===== src/rtl/univ_shift_reg.sv =====
// Universal WIDTH-bit register: synchronous clear/set/load plus a sequenced
// one-bit-per-clock shift/rotate engine with a start/busy/done handshake.
module univ_shift_reg #(
  parameter int WIDTH = 8,
  parameter int CNT_W = $clog2(WIDTH + 1)
) (
  input  logic             clk,
  input  logic             reset,
  input  logic             clr,
  input  logic             set,
  input  logic             load,
  input  logic [WIDTH-1:0] d,
  input  logic             start,
  input  logic [CNT_W-1:0] amt,
  input  logic             dir,
  input  logic             rotate,
  input  logic             sin,
  output logic [WIDTH-1:0] q,
  output logic             sout,
  output logic             busy,
  output logic             done
);

  typedef enum logic [1:0] {
    S_IDLE,
    S_SHIFT,
    S_DONE
  } state_t;

  state_t             r_state;
  logic [WIDTH-1:0]   r_q;
  logic [CNT_W-1:0]   r_cnt;
  logic               r_dir;
  logic               r_rot;

  state_t             w_state_nx;
  logic [WIDTH-1:0]   w_q_nx;
  logic [CNT_W-1:0]   w_cnt_nx;
  logic               w_dir_nx;
  logic               w_rot_nx;
  logic               w_fill;
  logic [WIDTH-1:0]   w_shifted;

  // Rotate refills with the bit being expelled; plain shift takes sin live.
  assign w_fill    = r_rot ? (r_dir ? r_q[WIDTH-1] : r_q[0]) : sin;
  assign w_shifted = r_dir ? {r_q[WIDTH-2:0], w_fill} : {w_fill, r_q[WIDTH-1:1]};

  always_comb begin
    // NOTE: every comb output gets a default first so no path infers a latch.
    w_state_nx = r_state;
    w_q_nx     = r_q;
    w_cnt_nx   = r_cnt;
    w_dir_nx   = r_dir;
    w_rot_nx   = r_rot;
    case (r_state)
      S_SHIFT: begin
        if (clr) begin
          w_q_nx     = '0;
          w_cnt_nx   = '0;
          w_state_nx = S_IDLE;
        end else if (set) begin
          w_q_nx     = '1;
          w_cnt_nx   = '0;
          w_state_nx = S_IDLE;
        end else begin
          w_q_nx   = w_shifted;
          w_cnt_nx = r_cnt - CNT_W'(1);
          if (r_cnt == CNT_W'(1)) w_state_nx = S_DONE;
        end
      end
      default: begin
        // IDLE and DONE share the same command decode; DONE always exits.
        w_state_nx = S_IDLE;
        if (clr) begin
          w_q_nx = '0;
        end else if (set) begin
          w_q_nx = '1;
        end else if (load) begin
          w_q_nx = d;
        end else if (start) begin
          w_dir_nx   = dir;
          w_rot_nx   = rotate;
          w_cnt_nx   = amt;
          w_state_nx = (amt == '0) ? S_DONE : S_SHIFT;
        end
      end
    endcase
  end

  // NOTE: sequential state uses non-blocking assignments only.
  always_ff @(posedge clk or posedge reset) begin
    if (reset) begin
      r_state <= S_IDLE;
      r_q     <= '0;
      r_cnt   <= '0;
      r_dir   <= 1'b0;
      r_rot   <= 1'b0;
    end else begin
      r_state <= w_state_nx;
      r_q     <= w_q_nx;
      r_cnt   <= w_cnt_nx;
      r_dir   <= w_dir_nx;
      r_rot   <= w_rot_nx;
    end
  end

  assign q    = r_q;
  assign sout = r_dir ? r_q[WIDTH-1] : r_q[0];
  assign busy = (r_state == S_SHIFT);
  assign done = (r_state == S_DONE);

endmodule


===== config.mk =====
export PLATFORM = asap7
export DESIGN_NAME = univ_shift_reg
export DESIGN_NICKNAME = d
export VERILOG_FILES = /design/src/rtl/univ_shift_reg.sv
export SDC_FILE = /design/constraint.sdc
export NUM_CORES = 1
export LEC_CHECK = 0
export BUFFER_PORTS_ARGS = -buffer_cell BUFx2_ASAP7_75t_R
export CAP_MARGIN = 20
export CORE_ASPECT_RATIO = 1.2
export CORE_UTILIZATION = 50
export CORNER = TC
export DETAILED_ROUTE_END_ITERATION = 8
export HOLD_SLACK_MARGIN = 6.0
export PLACE_DENSITY = 0.76
export SYNTH_ARGS = -nofsm -noshare
export SYNTH_HDL_FRONTEND = slang
export SYNTH_SLANG_ARGS = --single-unit

===== constraint.sdc =====
# times in ps, capacitances in fF
create_clock -name clk -period 320 [get_ports clk]
set_input_delay 32 -clock clk [delete_from_list [all_inputs] [get_ports clk]]
set_output_delay 32 -clock clk [all_outputs]
set_load 5 [all_outputs]

==> run metrics, run 1 <==
status complete, no violations; Setup WS pre-CTS around 84 ps; Ports 32; wire per inst 1.64 um; LEAKAGE 13.5 nW; fill count 183; Initial Util between 50% and 60%; fin worst setup slack 38.0 ps; routed wire length on M4 40 um; GRT Max-Usage Layer M3; Die H 8.42 um; flop and latch count out of synthesis 16; Max Clock Freq 3.55 GHz; DP HPWL around 290 um; share of layout cells above drive strength 1 between 40% and 50%; CP max-delay cell DFFASRHQNx1; vias in the first global route 1310; Die ar. 61.8 sq um; Max Root-Sink Buffers 2; CP Data Required Time 288 ps; hold_ws 9.04 ps; max incr delay on CP 98 ps; M3 wire len between 150 and 200 um; worst endpoint data arrival time 250 ps; max-slew violation count 0; Mapped Cells 121; post-synth top area share 35.3%; mean post-synth cell area between 0.1 and 0.15 sq um; post-CTS sizing 0; total gr overflow 0; top cells by count, synth INVx1, DFFASRHQNx1; GP Congestion 0.508; RSZ-0062 raised after global routing no; Vias 1319; crit-path cells NAND2x2 > INVx6 > BUFx2; CP Max Fanout 11; Clock Skew around 3.3 ps; H-tree depth 1; post-route minimum period 282 ps; first-pass GRT wire length 563 um; CTS tree built; DRT Wirelength 350 um; Worst-path clk slew 29 ps; M4 Resource Use GR 2.94%; final setup fails 0; die width between 7 and 8 um; cts hold-fix bufs 1; gr usage total 7.35%; post-synthesis sequential area ratio 35.3%; M2 wire length 119 um; Post CTS Setup Buffer Count 0; Root Driver BUFx2; leading area contributor after synthesis DFFASRHQNx1; CTS buffer count 3; # port buffers 31; slew margin rel. 57.6%; top-count cell post-synth INVx1; library cells used by synthesis 37; vias per cell a little over 6; Synth Warn # 1; Primary FF master, synth DFFASRHQNx1; # diodes 0; # rows 23; Fin. Hold Viols 0; Slew @ Worst Pin ~140 ps; Async SR Flop Fraction 100%; worst vdd ir 0.00437 V; M3 usage 15.2%; Synth-to-Final Area Change 23.9%; Skew-Pair Late Insertion Delay 44 ps; largest net degree at the start of global routing 18; Max-cap violations 0; total power 0.000172 W; Crit. End Element output pin; 1st-iter DRT viols 41; Min-Delay Path Class in2reg; core region area 32.9 sq um; synth top area cells DFFASRHQNx1, INVx1, OAI22x1; M2 usage in global routing 15.2%; fin nets around 190; Post-DRT Antenna Nets 0; Netlist Area Pre-Place 17.2 sq um; clock sink total 16; crit share post-route 88.1%; P per Cell Area 8100 nW/um^2; Remaining DRCs 0; setup_tns 0 ps; first drt pass iteration count 2; Crit Path Category reg2out; Startpoint Class flop
-- worst paths after layout --
check | from | to | slack, ps | depth (start not counted)
max in group asynchronous | reset | q[7]$_DFFE_PP0P_ | 277 | 2
min reg2reg | q[2]$_DFFE_PP0P_ | q[2]$_DFFE_PP0P_ | 62 | 1
min in group asynchronous | reset | q[2]$_DFFE_PP0P_ | 14 | 2
max reg2reg | r_state[0]$_DFFE_PP0P_ | r_cnt[0]$_DFFE_PP0P_ | 84 | 4
max | r_state[1]$_DFFE_PP0P_ | busy | 38 | 3
min | d[1] | q[1]$_DFFE_PP0P_ | 9 | 3
-- cell type report --
cell class                 count  area, sq um  share of cell area, %
clock buffer                   4        0.394                   1.85
tie                           16        0.700                   3.29
sequential                    16         6.07                   28.5
tap                           46         1.34                   6.31
timing repair buffer          33         2.42                   11.4
inverter                      23         1.15                   5.42
multi-input combinational     75         9.19                   43.2
-- power by group --
group | switching (W) | internal [W]
Combinational | 0.0000379 | 0.0000289
Sequential | 0.0000104 | 0.0000559
Clock | 0.0000189 | 0.0000201
Total | 0.0000672 | 0.000105
-- metrics by stage --
stage / utilization (%) / instances / area [sq um]
final: 64.7 / 213 / 21.3
after global routing: 64.7 / 213 / 21.3
after CTS: 64.7 / 213 / 21.3
after detailed placement: 63.3 / 208 / 20.8
after global placement: 63.3 / 208 / 20.8
after floorplan: - / 136 / 17.8
-- cell usage in the layout, fill, tap and decap left out, drive strengths merged, types with 2 or more instances in the layout --
cell type   n
AO32        6
OA221       2
AND2        2
OAI22       6
OAI21       4
AOI211      2
OR3         5
AOI221      4
TIEHI      16
DFFASRHQN  16
BUF        37
NAND2       7
OA22        2
INV        23
NOR2        7
OA21        5
AOI21       3
AO22        3
OA211       6
AND3        2
AO21        4
-- worst max-delay path, delay by kind of cell (launching register included) --
family	cells	cell delay (ps)
buf+inv	2	51
flops	1	98
simple gates	1	54
-- cell families (layout without fill, tap and decap cells) --
logic type | after synthesis | in the layout | synth area share [%]
other cells | 1 | 16 | 0.255
buf+inv | 29 | 60 | 10.9
compound gates | 49 | 49 | 39.3
flops | 16 | 16 | 35.3
simple gates | 26 | 26 | 14.3
-- state kept, by name (all words and copies together), names as in the netlist --
name and flops:
q 8, r_cnt 4, r_dir 1, r_rot 1
r_state 2
-- routing by layer --
layer | part of all wire [%] | up-vias
M7 | 0 | -
M6 | 0 | 0
M5 | 4.6 | 0
M4 | 11 | 18
M3 | 49 | 94
M2 | 34 | 694
M1 | - | 513
(Power assumes the default switching activity.)
==> inputs of run 2 (changes only) <==
Settings changed: CORE_UTILIZATION 50 to 49, PLACE_DENSITY 0.76 to 0.78.
Clock period 320 ps to 237 ps, I/O delays scaled along.
==> run 2 against run 1 <==
- global-route usage is 0.30 points higher
- register-to-register slack worse by 68 ps
- sequential power is 34% higher
- count of clock-buffer cells in the layout is 1 lower
- critical path depth is 1 higher
- final cell count is 4.7% higher
- total power is 28% higher
- clock skew is 0.060 ps higher
- final area is 3.7% higher
- first-iteration DRC count is 66% higher
- routed wire length is 5.4% higher
- largest cell class unchanged
==> run metrics, run 2 (synthesized netlist as in run 1, its figures left out) <==
status complete, no violations; core region area 33.2 sq um; gr usage total 7.65%; Die H 8.48 um; max reg flops 8; largest net degree at the start of global routing 18; vias in the first global route 1323; Die ar. roughly 63 sq um; 1st-iter DRT viols 68; # port buffers 31; Crit Path Category reg2out; RSZ-0062 raised after global routing no; Area after DPL 21.0 sq um; LEAKAGE 14.9 nW; fin nets 200; H-tree depth 1; CTS tree built; clock sink total 16; GP Congestion 0.464; hold_ws 9.89 ps; max-slew violation count 0; Max Clock Freq 4.34 GHz; Remaining DRCs 0; Synth-to-Final Area Change 28.5%; post-CTS sizing 0; Final Instance Count excl. Fillers 223; most common cell after layout, fill and taps aside BUFx2; total gr overflow 0; share of layout cells above drive strength 1 44.6%; fill count 165; Skew-Pair Late Insertion Delay 44 ps; worst endpoint data arrival time ~210 ps; worst vdd ir 0.00618 V; DP HPWL about 290 um; CTS buffer count 3; Inst Count DP 210; vias per cell 6.23; DRT Wirelength 369 um; CP Data Required Time ~210 ps; M2 wire length 123 um; Initial Util 51.7%; # diodes 0; Startpoint Class flop; P per Cell Area roughly 10000 nW/um^2; Ports 32; FF+latch area 6.07 sq um; CP Max Fanout 17; Post-DRT Antenna Nets 0; setup_tns 0 ps; Max-cap violations 0; # rows 23; Min-Delay Path Class in2async; M3 wire len 187 um; first-pass GRT wire length 592 um; Vias 1390; Crit. End Element output pin; commonest cells after routing, fill and taps aside BUFx2, INVx1, DFFASRHQNx1, TIEHIx1, BUFx3; die width 7.40 um; Max Root-Sink Buffers 2; routed wire length on M4 39 um; Root Driver BUFx2; Finished Cell Area roughly 22 sq um; Worst-path clk slew roughly 28 ps; first drt pass iteration count 2; wire per inst 1.65 um; post-route minimum period 230 ps; Slew @ Worst Pin 142 ps; footprint of the multi-input gates 9.19 sq um; Clock Skew 3.36 ps; Fin. Hold Viols 0; final setup fails 0; crit share post-route 97.3%; slew margin rel. 55.7%
-- run 2: cell count changes in the layout (fill, tap and decap cells not counted), sizes merged --
cell  previous run  this run
BUF             37        47
-- run 2: worst paths after layout --
kind                                        start              endpoint  slack (ps)  cells after the start
max                             r_dir$_DFFE_PP0P_                  sout           7                      4
min                                         reset      q[6]$_DFFE_PP0P_          10                      2
max reg2reg                r_state[0]$_DFFE_PP0P_  r_cnt[0]$_DFFE_PP0P_          16                      4
min reg2reg                      q[2]$_DFFE_PP0P_      q[2]$_DFFE_PP0P_          62                      1
max in group asynchronous                   reset  r_cnt[3]$_DFFE_PP0P_         200                      2
min in group clk                             d[5]      q[5]$_DFFE_PP0P_          14                      4
-- run 2: cell type report --
class / instances / area share [%]
inverters: 23 / 5.22
flip-flops and latches: 16 / 27.5
multi-input cells: 75 / 41.7
clock buffers: 3 / 0.992
well taps: 46 / 6.08
tie cells: 16 / 3.17
repair buffers: 44 / 15.3
-- run 2: power breakdown --
group	internal (W)	switching, W	total, W	leakage, nW
combinational	0.0000421	0.0000522	0.0000943	12.0
clock	0.0000132	0.0000244	0.0000376	0.205
sequential	0.0000755	0.0000137	0.0000891	2.68
-- run 2: routing by layer --
metal / share of wire (%) / global-route usage [%]
M7: 0 / 0
M6: 0 / 0
M5: 5.1 / 3.25
M4: 11 / 2.71
M3: 51 / 15.1
M2: 33 / 16.4
-- run 2: timing repair --
item | 4_1_cts | 5_1_grt
setup endpoints to repair | 2 | 0
setup buffers | 5 | 0
hold buffers | 5 | 0
endpoints found under the hold margin | 5 | 0
-- run 2: metrics by stage --
step | util [%] | power (W) | setup WS [ps]
3_5_place_dp | 63.3 | 0.000183 | 6.66
2_1_floorplan | - | 0.000165 | 24.0
4_1_cts | 66.4 | 0.000221 | 7.51
5_1_grt | 66.4 | 0.000229 | 0.301
6_report | 66.4 | 0.000221 | 6.50
3_3_place_gp | 63.3 | 0.000182 | 11.1
-- run 2: critical path, stage by stage (launching register included) --
cell,delay (ps)
DFFASRHQNx1,64
BUFx6f,29
NAND2x1,17
OA21x2,23
BUFx2,27
==> inputs of run 3 (changes only) <==
Settings changed: CELL_PAD_IN_SITES_DETAIL_PLACEMENT set to 1, CELL_PAD_IN_SITES_GLOBAL_PLACEMENT set to 2, CORE_UTILIZATION 49 to 32, PLACE_DENSITY 0.78 to unset, PLACE_DENSITY_LB_ADDON set to 0.1.
==> run 3 against run 2 <==
- final cell count up 8.1%
- via count up 0.22%
- hold slack worse by 2.9 ps
- sequential cell count unchanged
- clock skew down 0.29 ps
- total power up 10%
- critical path type unchanged
- count of clock-buffer cells in the layout up 1
- die area up 39%
- non-clock buffer count up 5
- highest routed layer unchanged
- sequential share of layout area down 1.2 points
- global-route usage down 1.6 points
==> run metrics, run 3 (synthesized netlist as in run 1, its figures left out) <==
vias per cell 5.78; most common cell after layout, fill and taps aside BUFx2; first drt pass iteration count 2; CTS tree built; RSZ-0062 raised after global routing no; Min-Delay Path Class in2async; P per Cell Area between 10000 and 15000 nW/um^2; DRT Wirelength 418 um; largest net degree at the start of global routing 17; worst endpoint data arrival time 204 ps; CP Max Fanout 5; 1st-iter DRT viols 33; Ports 32; vias in the first global route 1415; Max Clock Freq approximately 4.4 GHz; clock sink total 16; GP Congestion approximately 0.51; FF+latch area 6.07 sq um; commonest cells after routing, fill and taps aside BUFx2, INVx1, DFFASRHQNx1, TIEHIx1, BUFx3; footprint of the multi-input gates 9.19 sq um; Crit Path Category reg2out; setup_tns 0 ps; Die H 10.0 um; Root Driver BUFx2; fill count 338; Max Root-Sink Buffers 2; max-slew violation count 0; Crit Reg-Reg Endpoint r_cnt[0]$_DFFE_PP0P_; # rows 29; fin nets approximately 200; Fin. Hold Viols 0; CP Data Required Time ~210 ps; Finished Cell Area between 20 and 25 sq um; H-tree depth 1; Reg-to-Reg Start r_state[0]$_DFFE_PP0P_; Max-cap violations 0; crit-path cells BUFx3 > AND2x2 > BUFx2; slew margin rel. 55.4%; max incr delay on CP 79 ps; Die ar. between 80 and 90 sq um; Worst R2R Setup Slack about 19 ps; Reg2Reg Depth 4; Skew-Pair Late Insertion Delay 45 ps; CP Buf/Inv Count 2; final setup fails 0; Worst-path clk slew 32 ps; CTS buffer count 3; Startpoint Class flop; LEAKAGE 15.9 nW; max reg flops 8; total gr overflow 0; Slew @ Worst Pin between 100 and 150 ps; Vias between 1000 and 1500; Remaining DRCs 0; core region area 52.0 sq um; Initial Util between 30 and 40%; DP HPWL 329 um; # diodes 0; worst vdd ir ~0.002 V; Synth-to-Final Area Change 34.1%; die width 8.68 um; CP max-delay cell DFFASRHQNx1; gr usage total 6.10%; post-route minimum period ~230 ps; crit share post-route 96.2%; fin util 44.2%; share of layout cells above drive strength 1 46.4%; # port buffers 31; wire per inst approximately 1.7 um; Area after DPL 21.4 sq um; first-pass GRT wire length 669 um; Crit. End Element output pin; status complete, no violations; Clock Skew 3.06 ps; top cell family by delay on the critical path flip-flops; Post-DRT Antenna Nets 0
[run 3: layout make-up]
class | count | share of cell area, %
Inverter | 23 | 5.01
Multi-Input combinational cell | 75 | 39.9
Sequential cell | 16 | 26.4
Clock buffer | 4 | 1.71
Timing Repair Buffer | 49 | 16.6
Tap cell | 58 | 7.35
Tie cell | 16 | 3.04
[run 3: routing by layer]
| layer | GRT usage, % | vias to the layer above | wire [um] |
|---|---|---|---|
| M5 | 2.14 | 0 | 16 |
| M4 | 1.64 | 20 | 22 |
| M7 | 0 | - | 0 |
| M1 | - | 545 | - |
| M2 | 12.3 | 762 | 158 |
| M3 | 13.4 | 66 | 221 |
| M6 | 0 | 0 | 0 |
[run 3: worst register-to-register path, delay by kind of cell (launching register included)]
kind	cells	stage delay, ps
DFF	1	79
AOI/OAI and AO/OA	2	77
and+or+nand+nor	1	26
buffers and inverters	1	18
[run 3: how the worst max path moves through the flow]
stage,end,cells after the start,from
after floorplan,q[5]$_DFFE_PP0P_,5,r_state[0]$_DFFE_PP0P_
after global placement,r_cnt[0]$_DFFE_PP0P_,3,r_state[1]$_DFFE_PP0P_
after detailed placement,r_cnt[3]$_DFFE_PP0P_,3,r_state[1]$_DFFE_PP0P_
after CTS,busy,4,r_state[0]$_DFFE_PP0P_
after global routing,done,3,r_state[0]$_DFFE_PP0P_
final,done,3,r_state[0]$_DFFE_PP0P_
[run 3: what timing repair did]
action	in CTS	in global routing
endpoints found under the setup margin	3	1
setup buffers	6	3
pin swaps	1	1
endpoints found under the hold margin	5	0
hold buffers	5	0
cloned	0	0
resized for setup	3	0
[run 3: power by group]
| part | internal [W] | leakage, nW | switching [W] | total [W] |
|---|---|---|---|---|
| Clock | 0.0000272 | 0.443 | 0.0000283 | 0.0000555 |
| Combinational | 0.0000454 | 12.7 | 0.0000533 | 0.0000987 |
| Sequential | 0.0000754 | 2.68 | 0.0000144 | 0.0000897 |
[run 3: per-stage QoR]
| step | hold slack (ps) | total power, W | instances | setup WS [ps] |
|---|---|---|---|---|
| detailed placement | 50.9 | 0.000183 | 223 | 13.7 |
| floorplan | 29.9 | 0.000165 | 136 | 24.0 |
| finish | 6.96 | 0.000244 | 241 | 9.03 |
| global placement | 51.8 | 0.000183 | 223 | 16.9 |
| CTS | 8.05 | 0.000245 | 238 | 3.96 |
| global route | 9.26 | 0.000254 | 241 | 1.26 |
